<file path="src/rtl/pipelined_add_sub_pkg.sv">
// Shared types and the one-bit full-adder cell used by the pipelined adder/subtractor.
package pipelined_add_sub_pkg;

    typedef enum logic {
        OP_ADD = 1'b0,
        OP_SUB = 1'b1
    } addsub_op_e;

    typedef struct packed {
        logic c;
        logic v;
        logic z;
        logic n;
    } addsub_flags_t;

    // Returns {carry_out, sum}
    function automatic logic [1:0] full_add(input logic a, input logic b, input logic cin);
        return {(a & b) | (cin & (a ^ b)), a ^ b ^ cin};
    endfunction

endpackage

</file>
<file path="src/rtl/pipelined_add_sub_slice.sv">
// Combinational CHUNK-bit add/sub slice: a ripple chain of full-adder cells.
module add_sub_slice
    import pipelined_add_sub_pkg::*;
#(
    parameter int CHUNK = 8
) (
    input  logic [CHUNK-1:0] a,
    input  logic [CHUNK-1:0] b,
    input  logic             invert_b,
    input  logic             cin,
    output logic [CHUNK-1:0] sum,
    output logic             cout,
    output logic             c_msb_in
);

    logic [CHUNK:0] c;

    always_comb begin
        c    = '0;
        sum  = '0;
        c[0] = cin;
        for (int i = 0; i < CHUNK; i++) begin
            {c[i+1], sum[i]} = full_add(a[i], b[i] ^ invert_b, c[i]);
        end
    end

    assign cout     = c[CHUNK];
    assign c_msb_in = c[CHUNK-1];

endmodule

</file>
<file path="src/rtl/pipelined_add_sub.sv">
// Pipelined WIDTH-bit adder/subtractor: one CHUNK-bit carry slice per stage, valid/ready
// on both sides, flags produced alongside the final result.
module pipelined_add_sub
    import pipelined_add_sub_pkg::*;
#(
    parameter int WIDTH  = 32,
    parameter int STAGES = 4
) (
    input  logic             clk,
    input  logic             rst,
    input  logic             in_valid,
    output logic             in_ready,
    input  logic [WIDTH-1:0] in_a,
    input  logic [WIDTH-1:0] in_b,
    input  logic             in_op,
    input  logic             in_cin,
    output logic             out_valid,
    input  logic             out_ready,
    output logic [WIDTH-1:0] out_result,
    output logic             out_carry,
    output logic             out_ovf,
    output logic             out_zero,
    output logic             out_neg
);

    localparam int CHUNK = WIDTH / STAGES;

    function automatic addsub_flags_t calc_flags(input logic [WIDTH-1:0] res,
                                                 input logic c_out,
                                                 input logic c_msb_in);
        addsub_flags_t f;
        f.c = c_out;
        f.v = c_msb_in ^ c_out;
        f.z = (res == '0);
        f.n = res[WIDTH-1];
        return f;
    endfunction

    // The whole pipe moves together; a full output register blocks everything.
    logic advance;
    assign advance  = !out_valid || out_ready;
    assign in_ready = advance;

    for (genvar k = 0; k < STAGES; k++) begin : g_stage
        localparam int SRC_W = WIDTH - k * CHUNK;
        localparam int RES_W = (k + 1) * CHUNK;

        logic [SRC_W-1:0] a_in;
        logic [SRC_W-1:0] b_in;
        logic             op_in;
        logic             cin_in;
        logic             vld_d;
        logic             vld_q;
        logic [RES_W-1:0] res_d;
        logic [CHUNK-1:0] sum;
        logic             cout;
        logic             c_msb_in;

        add_sub_slice #(.CHUNK(CHUNK)) u_slice (
            .a        (a_in[CHUNK-1:0]),
            .b        (b_in[CHUNK-1:0]),
            .invert_b (op_in),
            .cin      (cin_in),
            .sum      (sum),
            .cout     (cout),
            .c_msb_in (c_msb_in)
        );

        if (k == 0) begin : g_head
            always_comb begin
                a_in   = in_a;
                b_in   = in_b;
                op_in  = in_op;
                cin_in = (in_op == OP_SUB) ? 1'b1 : in_cin;
                vld_d  = in_valid;
                res_d  = sum;
            end
        end else begin : g_tail
            always_comb begin
                a_in   = g_stage[k-1].g_mid.a_q;
                b_in   = g_stage[k-1].g_mid.b_q;
                op_in  = g_stage[k-1].g_mid.op_q;
                cin_in = g_stage[k-1].g_mid.carry_q;
                vld_d  = g_stage[k-1].vld_q;
                res_d  = {sum, g_stage[k-1].g_mid.res_q};
            end
        end

        always_ff @(posedge clk) begin
            if (rst) begin
                vld_q <= 1'b0;
            end else if (advance) begin
                vld_q <= vld_d;
            end
        end

        // ---- stage k -> k+1 boundary: resolved low chunks, still-pending high operand chunks
        if (k < STAGES - 1) begin : g_mid
            localparam int PEND_W = SRC_W - CHUNK;

            logic [PEND_W-1:0] a_d, b_d, a_q, b_q;
            logic [RES_W-1:0]  res_q;
            logic              op_d, op_q, carry_d, carry_q;

            always_comb begin
                a_d     = a_in[SRC_W-1:CHUNK];
                b_d     = b_in[SRC_W-1:CHUNK];
                op_d    = op_in;
                carry_d = cout;
            end

            always_ff @(posedge clk) begin
                if (advance) begin
                    a_q     <= a_d;
                    b_q     <= b_d;
                    op_q    <= op_d;
                    carry_q <= carry_d;
                    res_q   <= res_d;
                end
            end
        end else begin : g_last
            // ---- output register: full result and flags
            logic [WIDTH-1:0] res_q;
            addsub_flags_t    flags_d, flags_q;

            always_comb begin
                flags_d = calc_flags(res_d, cout, c_msb_in);
            end

            always_ff @(posedge clk) begin
                if (rst) begin
                    res_q   <= '0;
                    flags_q <= '0;
                end else if (advance) begin
                    res_q   <= res_d;
                    flags_q <= flags_d;
                end
            end
        end
    end

    assign out_valid  = g_stage[STAGES-1].vld_q;
    assign out_result = g_stage[STAGES-1].g_last.res_q;
    assign out_carry  = g_stage[STAGES-1].g_last.flags_q.c;
    assign out_ovf    = g_stage[STAGES-1].g_last.flags_q.v;
    assign out_zero   = g_stage[STAGES-1].g_last.flags_q.z;
    assign out_neg    = g_stage[STAGES-1].g_last.flags_q.n;

endmodule

</file>
<file path="config.mk">
export PLATFORM = asap7
export DESIGN_NAME = pipelined_add_sub
export DESIGN_NICKNAME = d
export VERILOG_FILES = /design/src/rtl/pipelined_add_sub_pkg.sv /design/src/rtl/pipelined_add_sub_slice.sv /design/src/rtl/pipelined_add_sub.sv
export SDC_FILE = /design/constraint.sdc
export NUM_CORES = 1
export LEC_CHECK = 0
export BUFFER_PORTS_ARGS = -buffer_cell BUFx2_ASAP7_75t_R
export CORE_MARGIN = 2.5
export CORE_UTILIZATION = 45
export CORNER = WC
export DETAILED_ROUTE_END_ITERATION = 10
export MAX_ROUTING_LAYER = M5
export PLACE_DENSITY = 0.77
export SKIP_CTS_REPAIR_TIMING = 1
export SLEW_MARGIN = 20
export SYNTH_ARGS = -nofsm -noshare
export SYNTH_HDL_FRONTEND = slang
export SYNTH_SLANG_ARGS = --single-unit
</file>
<file path="constraint.sdc">
# times in ps, capacitances in fF
create_clock -name clk -period 2450 [get_ports clk]
set_input_delay 367.5 -clock clk [delete_from_list [all_inputs] [get_ports clk]]
set_output_delay 367.5 -clock clk [all_outputs]
set_load 1 [all_outputs]
</file>
==> results of run 1 <==
==> layout by cell type, fill, tap and decap left out, drive strengths merged <==
cell,n
DFFHQN,189
OA211,37
FA,32
AO21,57
BUF,137
NAND2,48
AOI211,1
OA21,12
INV,83
AND4,7
AO32,1
OR2,3
AOI21,82
CKINVDC,6
XOR2,25
AND3,1
AND2,87
XNOR2,7
AND5,2
NOR2,54
==> layout make-up <==
type	count	area share [%]
clock inverters	11	1.91
repair buffers	116	7.28
multi-input cells	456	38.9
well taps	116	2.63
inverters	78	2.71
clock buffers	21	3.73
flip-flops and latches	189	42.9
==> logic make-up (layout without fill, tap and decap cells) <==
| kind of cell | count (synthesis) | count (layout) |
|---|---|---|
| buffers and inverters | 165 | 226 |
| adder cells (fa/ha/maj) | 32 | 32 |
| AO/OA/AOI/OAI | 190 | 190 |
| XOR/XNOR | 32 | 32 |
| AND/OR/NAND/NOR | 202 | 202 |
| flip-flops | 189 | 189 |
==> power by group through the flow <==
stage               combinational (W)  clock (W)  sequential, W
floorplan                   0.0000379          0       0.000104
global placement            0.0000419          0       0.000106
detailed placement          0.0000424          0       0.000106
CTS                         0.0000425  0.0000651       0.000104
global route                0.0000448  0.0000673       0.000105
finish                      0.0000420  0.0000641       0.000104
==> stage by stage <==
stage | instances | hold slack (ps)
detailed placement | 951 | 76.1
global route | 987 | 68.5
floorplan | 810 | 74.4
finish | 987 | 65.4
global placement | 951 | 75.7
CTS | 983 | 67.8
==> worst max path at each step <==
stage                                startpoint                        end  slack, ps  cells past startpoint
after floorplan                           in_op  g_stage[0].g_mid.res_q[7]       1422                     17
after global placement                    in_op  g_stage[0].g_mid.res_q[7]       1404                     17
after detailed placement                  in_op  g_stage[0].g_mid.res_q[7]       1390                     17
after CTS                             out_ready                   in_ready       1414                      4
after global routing      g_stage[2].g_mid.op_q                   out_zero       1478                     16
final                                 out_ready                   in_ready       1505                      5
==> flip-flops by register name (all words and copies together) (netlist names) <==
register and flops:
g_stage.g_mid.a_q 48, g_stage.g_mid.b_q 48, g_stage.g_mid.res_q 48, out_result 32, g_stage.g_mid.carry_q 3, g_stage.g_mid.op_q 3, g_stage.vld_q 3, out_carry 1
out_ovf 1, out_valid 1, out_zero 1
==> worst max-delay path: cells and delay by family <==
kind / cells / cell delay [ps]
buf+inv: 4 / 175
simple gates: 1 / 28
==> routing by layer <==
metal | share of wire (%) | track usage [%]
M6 | 0 | -
M5 | 7.3 | 2.79
M2 | 45 | 12.5
M4 | 9.5 | 2.58
M3 | 38 | 7.95
M7 | 0 | -
==> metrics.yaml, run 1 <==
yosys:
  yosysTopAreaCell: "DFFHQNx1"
  synth_commonest_cells: "189 x DFFHQNx1, 87 x AND2x2, 82 x AOI21x1"
  synth_compound_area_share_pct: 17.6
  synthesis.nets: 912
  ys_types: 25
  synth_top_flop_cell: "DFFHQNx1"
  synth_comb_area_leader: "compound AO/OA/AOI/OAI gates"
  yosysWarnings: 1
  ys_ff_latch: 189
  synth_simple_gate_area_share_pct: 15.4
  synth.top_cell.area_share_pct: 47.6
  synth_most_common_cell: "DFFHQNx1"
  synthXorXnorAreaFrac_pct: 4.43
  synthesis.instances: 810
  synth_area_sq_um: 116
  avgSynthCellArea_sq_um: 0.143
  yosys.area_share.adder_pct: 5.64
  synth.area.top_cells: "DFFHQNx1 48%, AOI21x1 8.3%, AND2x2 6.6%"
  seq_area_frac_synth_pct: 47.6
  async_flop_share_pct: 0
power:
  irDropWorstVdd_uv: 522
  p_total_w: 0.000210
  clkPwrFrac_pct: 30.6
  power_frac_seq_pct: 49.4
  p_comb_share_pct: 20.0
  sw_frac_of_total_pct: 27.1
  p_leak_nw: 1530
  power_density_nw_per_um2: 1630
  p_sw_w: 0.0000568
  p_int_w: 0.000151
cts:
  clock_path_buffers: 2
  numCtsBuffers: 17
  clock_latency_ps: 125
  root_buffer: "BUFx4"
  cts_sinks: 189
  cts_tree: "built"
  clk_pin_slew_worst_paths_ps: 30
  cts-htree-levels: 4
worst_setup_path:
  worst-r2r-setup-slack_ps: 1516
  arrival_ps: 578
  crit_type: "in2out"
  crit_top_cell: "BUFx2"
  r2r_start: "g_stage[2].g_mid.op_q"
  worstRegToRegCells: 16
  cpPeakStageDelay_ps: 55
  r2r_end: "out_zero"
  cp-end-kind: "output pin"
  cp.required_ps: 2083
  critPathMaxFanout: 43
  startpoint_type: "primary input"
  worstPathCellList: "BUFx2 > NOR2x2 > BUFx12 > INVx6 > BUFx2"
  crit_slowest_cell: "BUFx12"
routing:
  avgRoutedWirePerCell_um: 1.89
  vias_per_cell: 6.15
  ant_nets: 0
  drtIter0Drc: 287
  dr_total_vias: 6066
  remaining_drc_errors: 0
  wl_m4_um: 178
  routed_wl_um: 1870
  wl_m3_um: 702
  drt-pass1-iter-count: 4
  wl_m2_um: 847
timing:
  max_freq_ghz: 1.06
  relSlewSlack_pct: 25.5
  fin_ws_ps: 1505
  fin_crit_ps: 945
  maxSlewViolCount: 0
  hold_violations: 0
  worstMarginPinSlew_ps: 238
  rsz0062_at_grt: "false"
  final.setup.tns_ps: 0
  period_share_pct: 38.6
  fin_worst_skew_ps: 9.33
  finalSetupViolations: 0
hold_path:
  hold-path-endpoint: "g_stage[2].g_mid.res_q[4]"
  min-delay-start: "g_stage[1].g_mid.res_q[4]"
  min_path_cells: 1
  hold_path.class: "reg2reg"
placement:
  hpwlAfterDp_um: 1400
  io_buffers: 107
  gp_congestion: 0.563
  dpl-instance-area_sq_um: 120
  pre_cts_ws_ps: 1390
die:
  die_h_um: 21.0
  die_w_um: 21.0
  die_area_sq_um: 443
  pin_count: 108
  rows: 58
  core_area_sq_um: 250
  start_util_pct: 46.3
job:
  drv_cap: 0
finish:
  final_nets: 960
  syn2layout_area_growth_pct: 11.0
  design_area_sq_um: 129
  fin_util_pct: 51.3
  fill_cells: 1254
  seq_area_sq_um: 55.1
  layout-drive-gt1-share_pct: 36.9
  n_antenna_cell: 0
  multi_input_area_sq_um: 49.9
status:
  status: "complete, no violations"
grt:
  grt_use_total_pct: 6.74
  grt_pass1_wl_um: 2940
  grt-ovfl-total: 0
  grt_pass1_vias: 5717
  grt_max_degree: 92
No activity file was read; power rests on OpenSTA's default activity.
==> run 2, diff against run 1 <==
Clock period 2450 ps to 925 ps, I/O delays scaled along.
==> run 2 against run 1 <==
  * First-iteration DRC count is 0.70% higher
  * Sequential cell count stayed put
  * Clock skew is 0.36 ps lower
  * Combinational power grew to 2.6 times the previous value
  * Register-to-register slack worse by 1500 ps
  * Utilization is 0.47 points lower
  * Critical path depth is 11 higher
  * Cell count is 0.10% lower
  * Sequential share of layout area is 0.40 points higher
  * Power grew to 2.6 times the previous value
  * Via count is 1.2% higher
==> metrics.yaml, run 2 (same netlist as run 1, synthesis figures left out) <==
die:
  die_w_um: 21.0  # unchanged
  die_area_sq_um: 443  # unchanged
  pin_count: 108  # unchanged
  die_h_um: 21.0  # unchanged
  rows: 58  # unchanged
  core_area_sq_um: 250  # unchanged
  start_util_pct: 46.3  # unchanged
timing:
  hold_slack_ps: 26.7  # -38.7 ps
  maxSlewViolCount: 0  # unchanged
  final.setup.tns_ps: 0  # unchanged
  fin_worst_skew_ps: 8.97  # -0.357 ps
  finalSetupViolations: 0  # unchanged
  rsz0062_at_grt: "false"
  relSlewSlack_pct: 16.8  # -8.7 points
  hold_violations: 0  # unchanged
  worstMarginPinSlew_ps: 266  # +27.8 ps
  fin_crit_ps: 865
  period_share_pct: 93.5
  max_freq_ghz: 1.16
cts:
  clock_path_buffers: 2  # unchanged
  numCtsBuffers: 17  # unchanged
  cts-htree-levels: 4  # unchanged
  clk_pin_slew_worst_paths_ps: 28  # -2 ps
  cts_sinks: 189  # unchanged
  clock_latency_ps: 128  # +3 ps
  cts_tree: "built"
  root_buffer: "BUFx4"
worst_setup_path:
  cp.required_ps: 1027  # -1055 ps
  critPathMaxFanout: 3  # -93%
  crit_start: "g_stage[2].g_mid.op_q"
  arrival_ps: 967  # +389 ps
  startpoint_type: "register"
  cp-end-kind: "register"
  r2r_start: "g_stage[2].g_mid.op_q"
  crit_type: "reg2reg"
hold_path:
  min-delay-start: "rst"
  hold_path.class: "in2reg"
finish:
  seq_area_sq_um: 55.1  # unchanged
  final_nets: 959  # -0.10%
  n_antenna_cell: 0  # unchanged
  reg_top3: "g_stage.g_mid.a_q: 48 flops, g_stage.g_mid.b_q: 48 flops, g_stage.g_mid.res_q: 48 flops"
  layout.cells.most_common: "DFFHQNx1"
  layout.cells.non_filler: 986  # -0.10%
  multi_input_area_sq_um: 49.9  # unchanged
  fill_cells: 1274  # +1.6%
  fin_util_pct: 50.9  # -0.47 points
  layout-drive-gt1-share_pct: 36.8  # -0.073 points
  final_cell_mix: "189 x DFFHQNx1, 111 x BUFx2, 87 x AND2x2"
  syn2layout_area_growth_pct: 9.97
routing:
  vias_per_cell: 6.22  # +1.3%
  wl_m4_um: 191  # +7.3%
  routed_wl_um: 1890  # +1.1%
  ant_nets: 0  # unchanged
  wl_m3_um: 728  # +3.7%
  drt-pass1-iter-count: 4  # unchanged
  drtIter0Drc: 289  # +0.70%
  dr_total_vias: 6136  # +1.2%
  remaining_drc_errors: 0  # unchanged
  avgRoutedWirePerCell_um: 1.91  # +1.2%
  wl_m2_um: 842  # -0.59%
job:
  drv_cap: 0  # unchanged
grt:
  grt_max_degree: 96  # +4.3%
  grt_pass1_vias: 5753  # +0.63%
  grt_pass1_wl_um: 2990  # +1.7%
  grt-ovfl-total: 0  # unchanged
  grt_use_total_pct: 6.94  # +0.20 points
placement:
  gp_congestion: 0.560  # -0.53%
  io_buffers: 107  # unchanged
  dp.cells: 954  # +0.32%
  hpwlAfterDp_um: 1410  # +0.74%
status:
  status: "complete, no violations"
power:
  p_leak_nw: 1480  # -3.5%
  p_sw_w: 0.000155  # +170%
  sw_frac_of_total_pct: 28.8  # +1.7 points
  power_density_nw_per_um2: 4210  # +160%
  p_comb_share_pct: 20.6  # +0.6 points
  clkPwrFrac_pct: 28.5  # -2.1 points
  p_total_w: 0.000536  # +160%
  power_frac_seq_pct: 50.9  # +1.5 points
  p_int_w: 0.000380  # +150%
  irDropWorstVdd_uv: 1320  # +150%
[run 2: changes by cell type in the layout (fill, tap and decap cells not counted), moves of 2 or more]
cell          change
BUFx16f           -2
BUFx24            -3
CKINVDCx6p67      +2
BUFx2             +3
[run 2: path summary, 6_finish.rpt]
path	cells past startpoint	to	slack [ps]
hold / removal	2	out_valid	27
hold reg to reg	1	g_stage[2].g_mid.b_q[1]	68
setup / recovery	16	out_zero	60
setup reg to reg	16	out_zero	60
[run 2: power groups by stage]
stage | combinational, W | clock [W] | sequential, W
floorplan | 0.0000990 | 0 | 0.000275
global placement | 0.000110 | 0 | 0.000279
detailed placement | 0.000112 | 0 | 0.000279
CTS | 0.000112 | 0.000155 | 0.000273
global route | 0.000119 | 0.000161 | 0.000275
finish | 0.000111 | 0.000153 | 0.000273
[run 2: layout make-up]
class	count	share of cell area (%)
Clock buffer	18	2.81
Sequential cell	189	43.3
Clock inverter	14	2.59
Multi-Input combinational cell	456	39.2
Timing Repair Buffer	115	6.72
Inverter	78	2.74
Tap cell	116	2.66
[run 2: per-stage QoR]
stage	area [sq um]	setup slack, ps
floorplan	116	47.7
global placement	120	77.1
detailed placement	120	64.8
CTS	127	54.9
global route	127	1.13
finish	127	60.1
[run 2: worst max-delay path: stages, from the launching register on]
cell      delay, ps
DFFHQNx1         87
XNOR2x2          63
FAx1             47
FAx1             45
INVx1            32
FAx1             34
INVx1            30
FAx1             33
INVx1            30
FAx1             33
INVx1            29
FAx1             40
FAx1             76
FAx1            110
AND5x1           74
AND4x1           43
AO32x1           37
[run 2: layer usage]
metal / share of wire, % / GRT usage (%) / up-vias
M7: 0 / - / -
M6: 0 / - / 0
M5: 6.6 / 2.53 / 0
M4: 10 / 2.73 / 74
M3: 39 / 8.32 / 273
M2: 45 / 13.0 / 3232
M1: - / - / 2557
==> run 3, diff against run 2 <==
Clock period 925 ps to 970 ps, I/O delays scaled along.
==> run 3 against run 2 <==
  * Fmax is 0.17% lower
  * Clock skew barely moved
  * Clock-buffer cell count rose by 3
  * Non-clock buffer count is 5 higher
  * Worst hold slack gained 12 ps
  * Largest cell class unchanged
  * Register-to-register slack better by 44 ps
  * Power is 4.5% lower
==> metrics.yaml, run 3 (same netlist as run 1, synthesis figures left out) <==
routing:
  routed_wl_um: 1860  # -1.3%
  vias_per_cell: 6.20  # -0.31%
  ant_nets: 0  # unchanged
  drt-pass1-iter-count: 4  # unchanged
  wl_m3_um: 706  # -3.0%
  wl_m4_um: 179  # -6.3%
  remaining_drc_errors: 0  # unchanged
  drtIter0Drc: 238  # -18%
  avgRoutedWirePerCell_um: 1.88  # -1.7%
  dr_total_vias: 6142  # +0.098%
  wl_m2_um: 850  # +0.95%
die:
  die_area_sq_um: 443  # unchanged
  rows: 58  # unchanged
  start_util_pct: 46.3  # unchanged
  pin_count: 108  # unchanged
  die_w_um: 21.0  # unchanged
  core_area_sq_um: 250  # unchanged
  die_h_um: 21.0  # unchanged
worst_setup_path:
  crit_slowest_cell: "FAx1"
  cpPeakStageDelay_ps: 109  # about the same
  cp.required_ps: 1069  # +42 ps
  critical_path_buf_inv_count: 4  # unchanged
  crit_type: "reg2reg"
  startpoint_type: "register"
  cp-end-kind: "register"
  worstPathCellList: "XNOR2x2 > FAx1 > FAx1 > INVx1 > FAx1 > INVx1 > FAx1 > INVx1 > FAx1 > INVx1 > FAx1 > FAx1 > FAx1 > AND5x1 > AND4x1 > AO32x1"
  path_delay_family: "adder cells"
  crit_top_cell: "FAx1"
  arrival_ps: 966  # -2 ps
  critPathMaxFanout: 3  # unchanged
grt:
  grt_pass1_vias: 5722  # -0.54%
  gr-usage-m3_pct: 7.91  # -0.41 points
  grt_use_m2_pct: 12.6  # -0.36 points
  grt.busiest_layer: "M2"
  grt_use_total_pct: 6.67  # -0.27 points
  grt_max_degree: 83  # -14%
  grt_pass1_wl_um: 2910  # -2.8%
  gr-usage-m4_pct: 2.51  # -0.22 points
  grt-ovfl-total: 0  # unchanged
timing:
  worstMarginPinSlew_ps: 247  # -19.1 ps
  relSlewSlack_pct: 22.8  # +6.0 points
  fin_worst_skew_ps: 8.99  # +0.0188 ps
  fin_ws_ps: 104  # +43.6 ps
  final.setup.tns_ps: 0  # unchanged
  max_freq_ghz: 1.15  # -0.17%
  fin_crit_ps: 866  # +1.44 ps
  rsz0062_at_grt: "false"
  period_share_pct: 89.3  # -4.2 points
  maxSlewViolCount: 0  # unchanged
  finalSetupViolations: 0  # unchanged
  hold_violations: 0  # unchanged
finish:
  fill_cells: 1262  # -0.94%
  syn2layout_area_growth_pct: 9.77
  n_antenna_cell: 0  # unchanged
  fin_util_pct: 50.8  # -0.093 points
  final_cell_mix: "189 x DFFHQNx1, 113 x BUFx2, 87 x AND2x2"
  reg_top3: "g_stage.g_mid.a_q: 48 flops, g_stage.g_mid.b_q: 48 flops, g_stage.g_mid.res_q: 48 flops"
  layout-drive-gt1-share_pct: 37.1  # +0.29 points
  final_nets: 964  # +0.52%
  layout.cells.most_common: "DFFHQNx1"
cts:
  numCtsBuffers: 17  # unchanged
  root_buffer: "BUFx4"
  clk_pin_slew_worst_paths_ps: 25  # -3 ps
  cts-htree-levels: 4  # unchanged
  cts_sinks: 189  # unchanged
  cts_tree: "built"
  clock_latency_ps: 125  # -3 ps
  clock_path_buffers: 2  # unchanged
hold_path:
  hold_path.class: "in2reg"
power:
  p_comb_share_pct: 20.6  # about the same
  power_frac_seq_pct: 50.8  # about the same
  p_leak_nw: 1520  # +2.8%
  power_density_nw_per_um2: 4030  # -4.3%
  clkPwrFrac_pct: 28.7  # +0.2 points
  p_sw_w: 0.000137  # -11%
  irDropWorstVdd_uv: 1480  # +12%
  p_int_w: 0.000373  # -1.7%
  sw_frac_of_total_pct: 26.8  # -2.0 points
job:
  drv_cap: 0  # unchanged
placement:
  io_buffers: 107  # unchanged
  hpwlAfterDp_um: 1430  # +1.4%
  gp_congestion: 0.568  # +1.4%
  pre_cts_ws_ps: 102  # +37.7 ps
status:
  status: "complete, no violations"
run 3: layout make-up:
type | instances | area (sq um) | share of cell area [%]
multi-input combinational | 456 | 49.9 | 39.3
clock buffer | 21 | 4.48 | 3.52
sequential | 189 | 55.1 | 43.4
timing repair buffer | 120 | 9.61 | 7.56
tap | 116 | 3.38 | 2.66
inverter | 78 | 3.48 | 2.74
clock inverter | 10 | 1.11 | 0.872
run 3: power groups by stage:
stage / clock network [W] / registers [W] / logic (W)
after floorplan: 0 / 0.000262 / 0.0000945
after global placement: 0 / 0.000266 / 0.000106
after detailed placement: 0 / 0.000266 / 0.000107
after CTS: 0.000149 / 0.000260 / 0.000107
after global routing: 0.000154 / 0.000262 / 0.000113
final: 0.000147 / 0.000260 / 0.000105
run 3: worst paths after layout:
kind	end	slack [ps]	start	depth (start not counted)
worst min-delay path	out_valid	39	rst	2
worst max-delay path	out_zero	104	g_stage[2].g_mid.op_q	16
worst min register to register	g_stage[1].g_mid.res_q[3]	66	g_stage[0].g_mid.res_q[3]	1
worst max register to register	out_zero	104	g_stage[2].g_mid.op_q	16
run 3: metrics by stage:
step	std cells	power, W	hold slack [ps]	cell area [sq um]
floorplan	810	0.000356	74.4	116
global placement	955	0.000372	75.9	120
detailed placement	957	0.000373	76.3	121
CTS	988	0.000516	35.0	126
global route	990	0.000529	31.7	127
finish	990	0.000512	38.5	127
run 3: worst register-to-register path, stage delays in order (launching register included):
cell and delay (ps):
DFFHQNx1 86, XNOR2x2 64, FAx1 51, FAx1 46, INVx1 32, FAx1 34
INVx1 30, FAx1 32, INVx1 29, FAx1 32, INVx1 29, FAx1 39
FAx1 77, FAx1 109, AND5x1 74, AND4x1 43, AO32x1 37
run 3: routing by layer:
| metal | vias to the layer above | share of wire [%] |
|---|---|---|
| M7 | - | 0 |
| M2 | 3256 | 46 |
| M1 | 2567 | - |
| M5 | 0 | 6.8 |
| M6 | 0 | 0 |
| M3 | 245 | 38 |
| M4 | 74 | 9.6 |
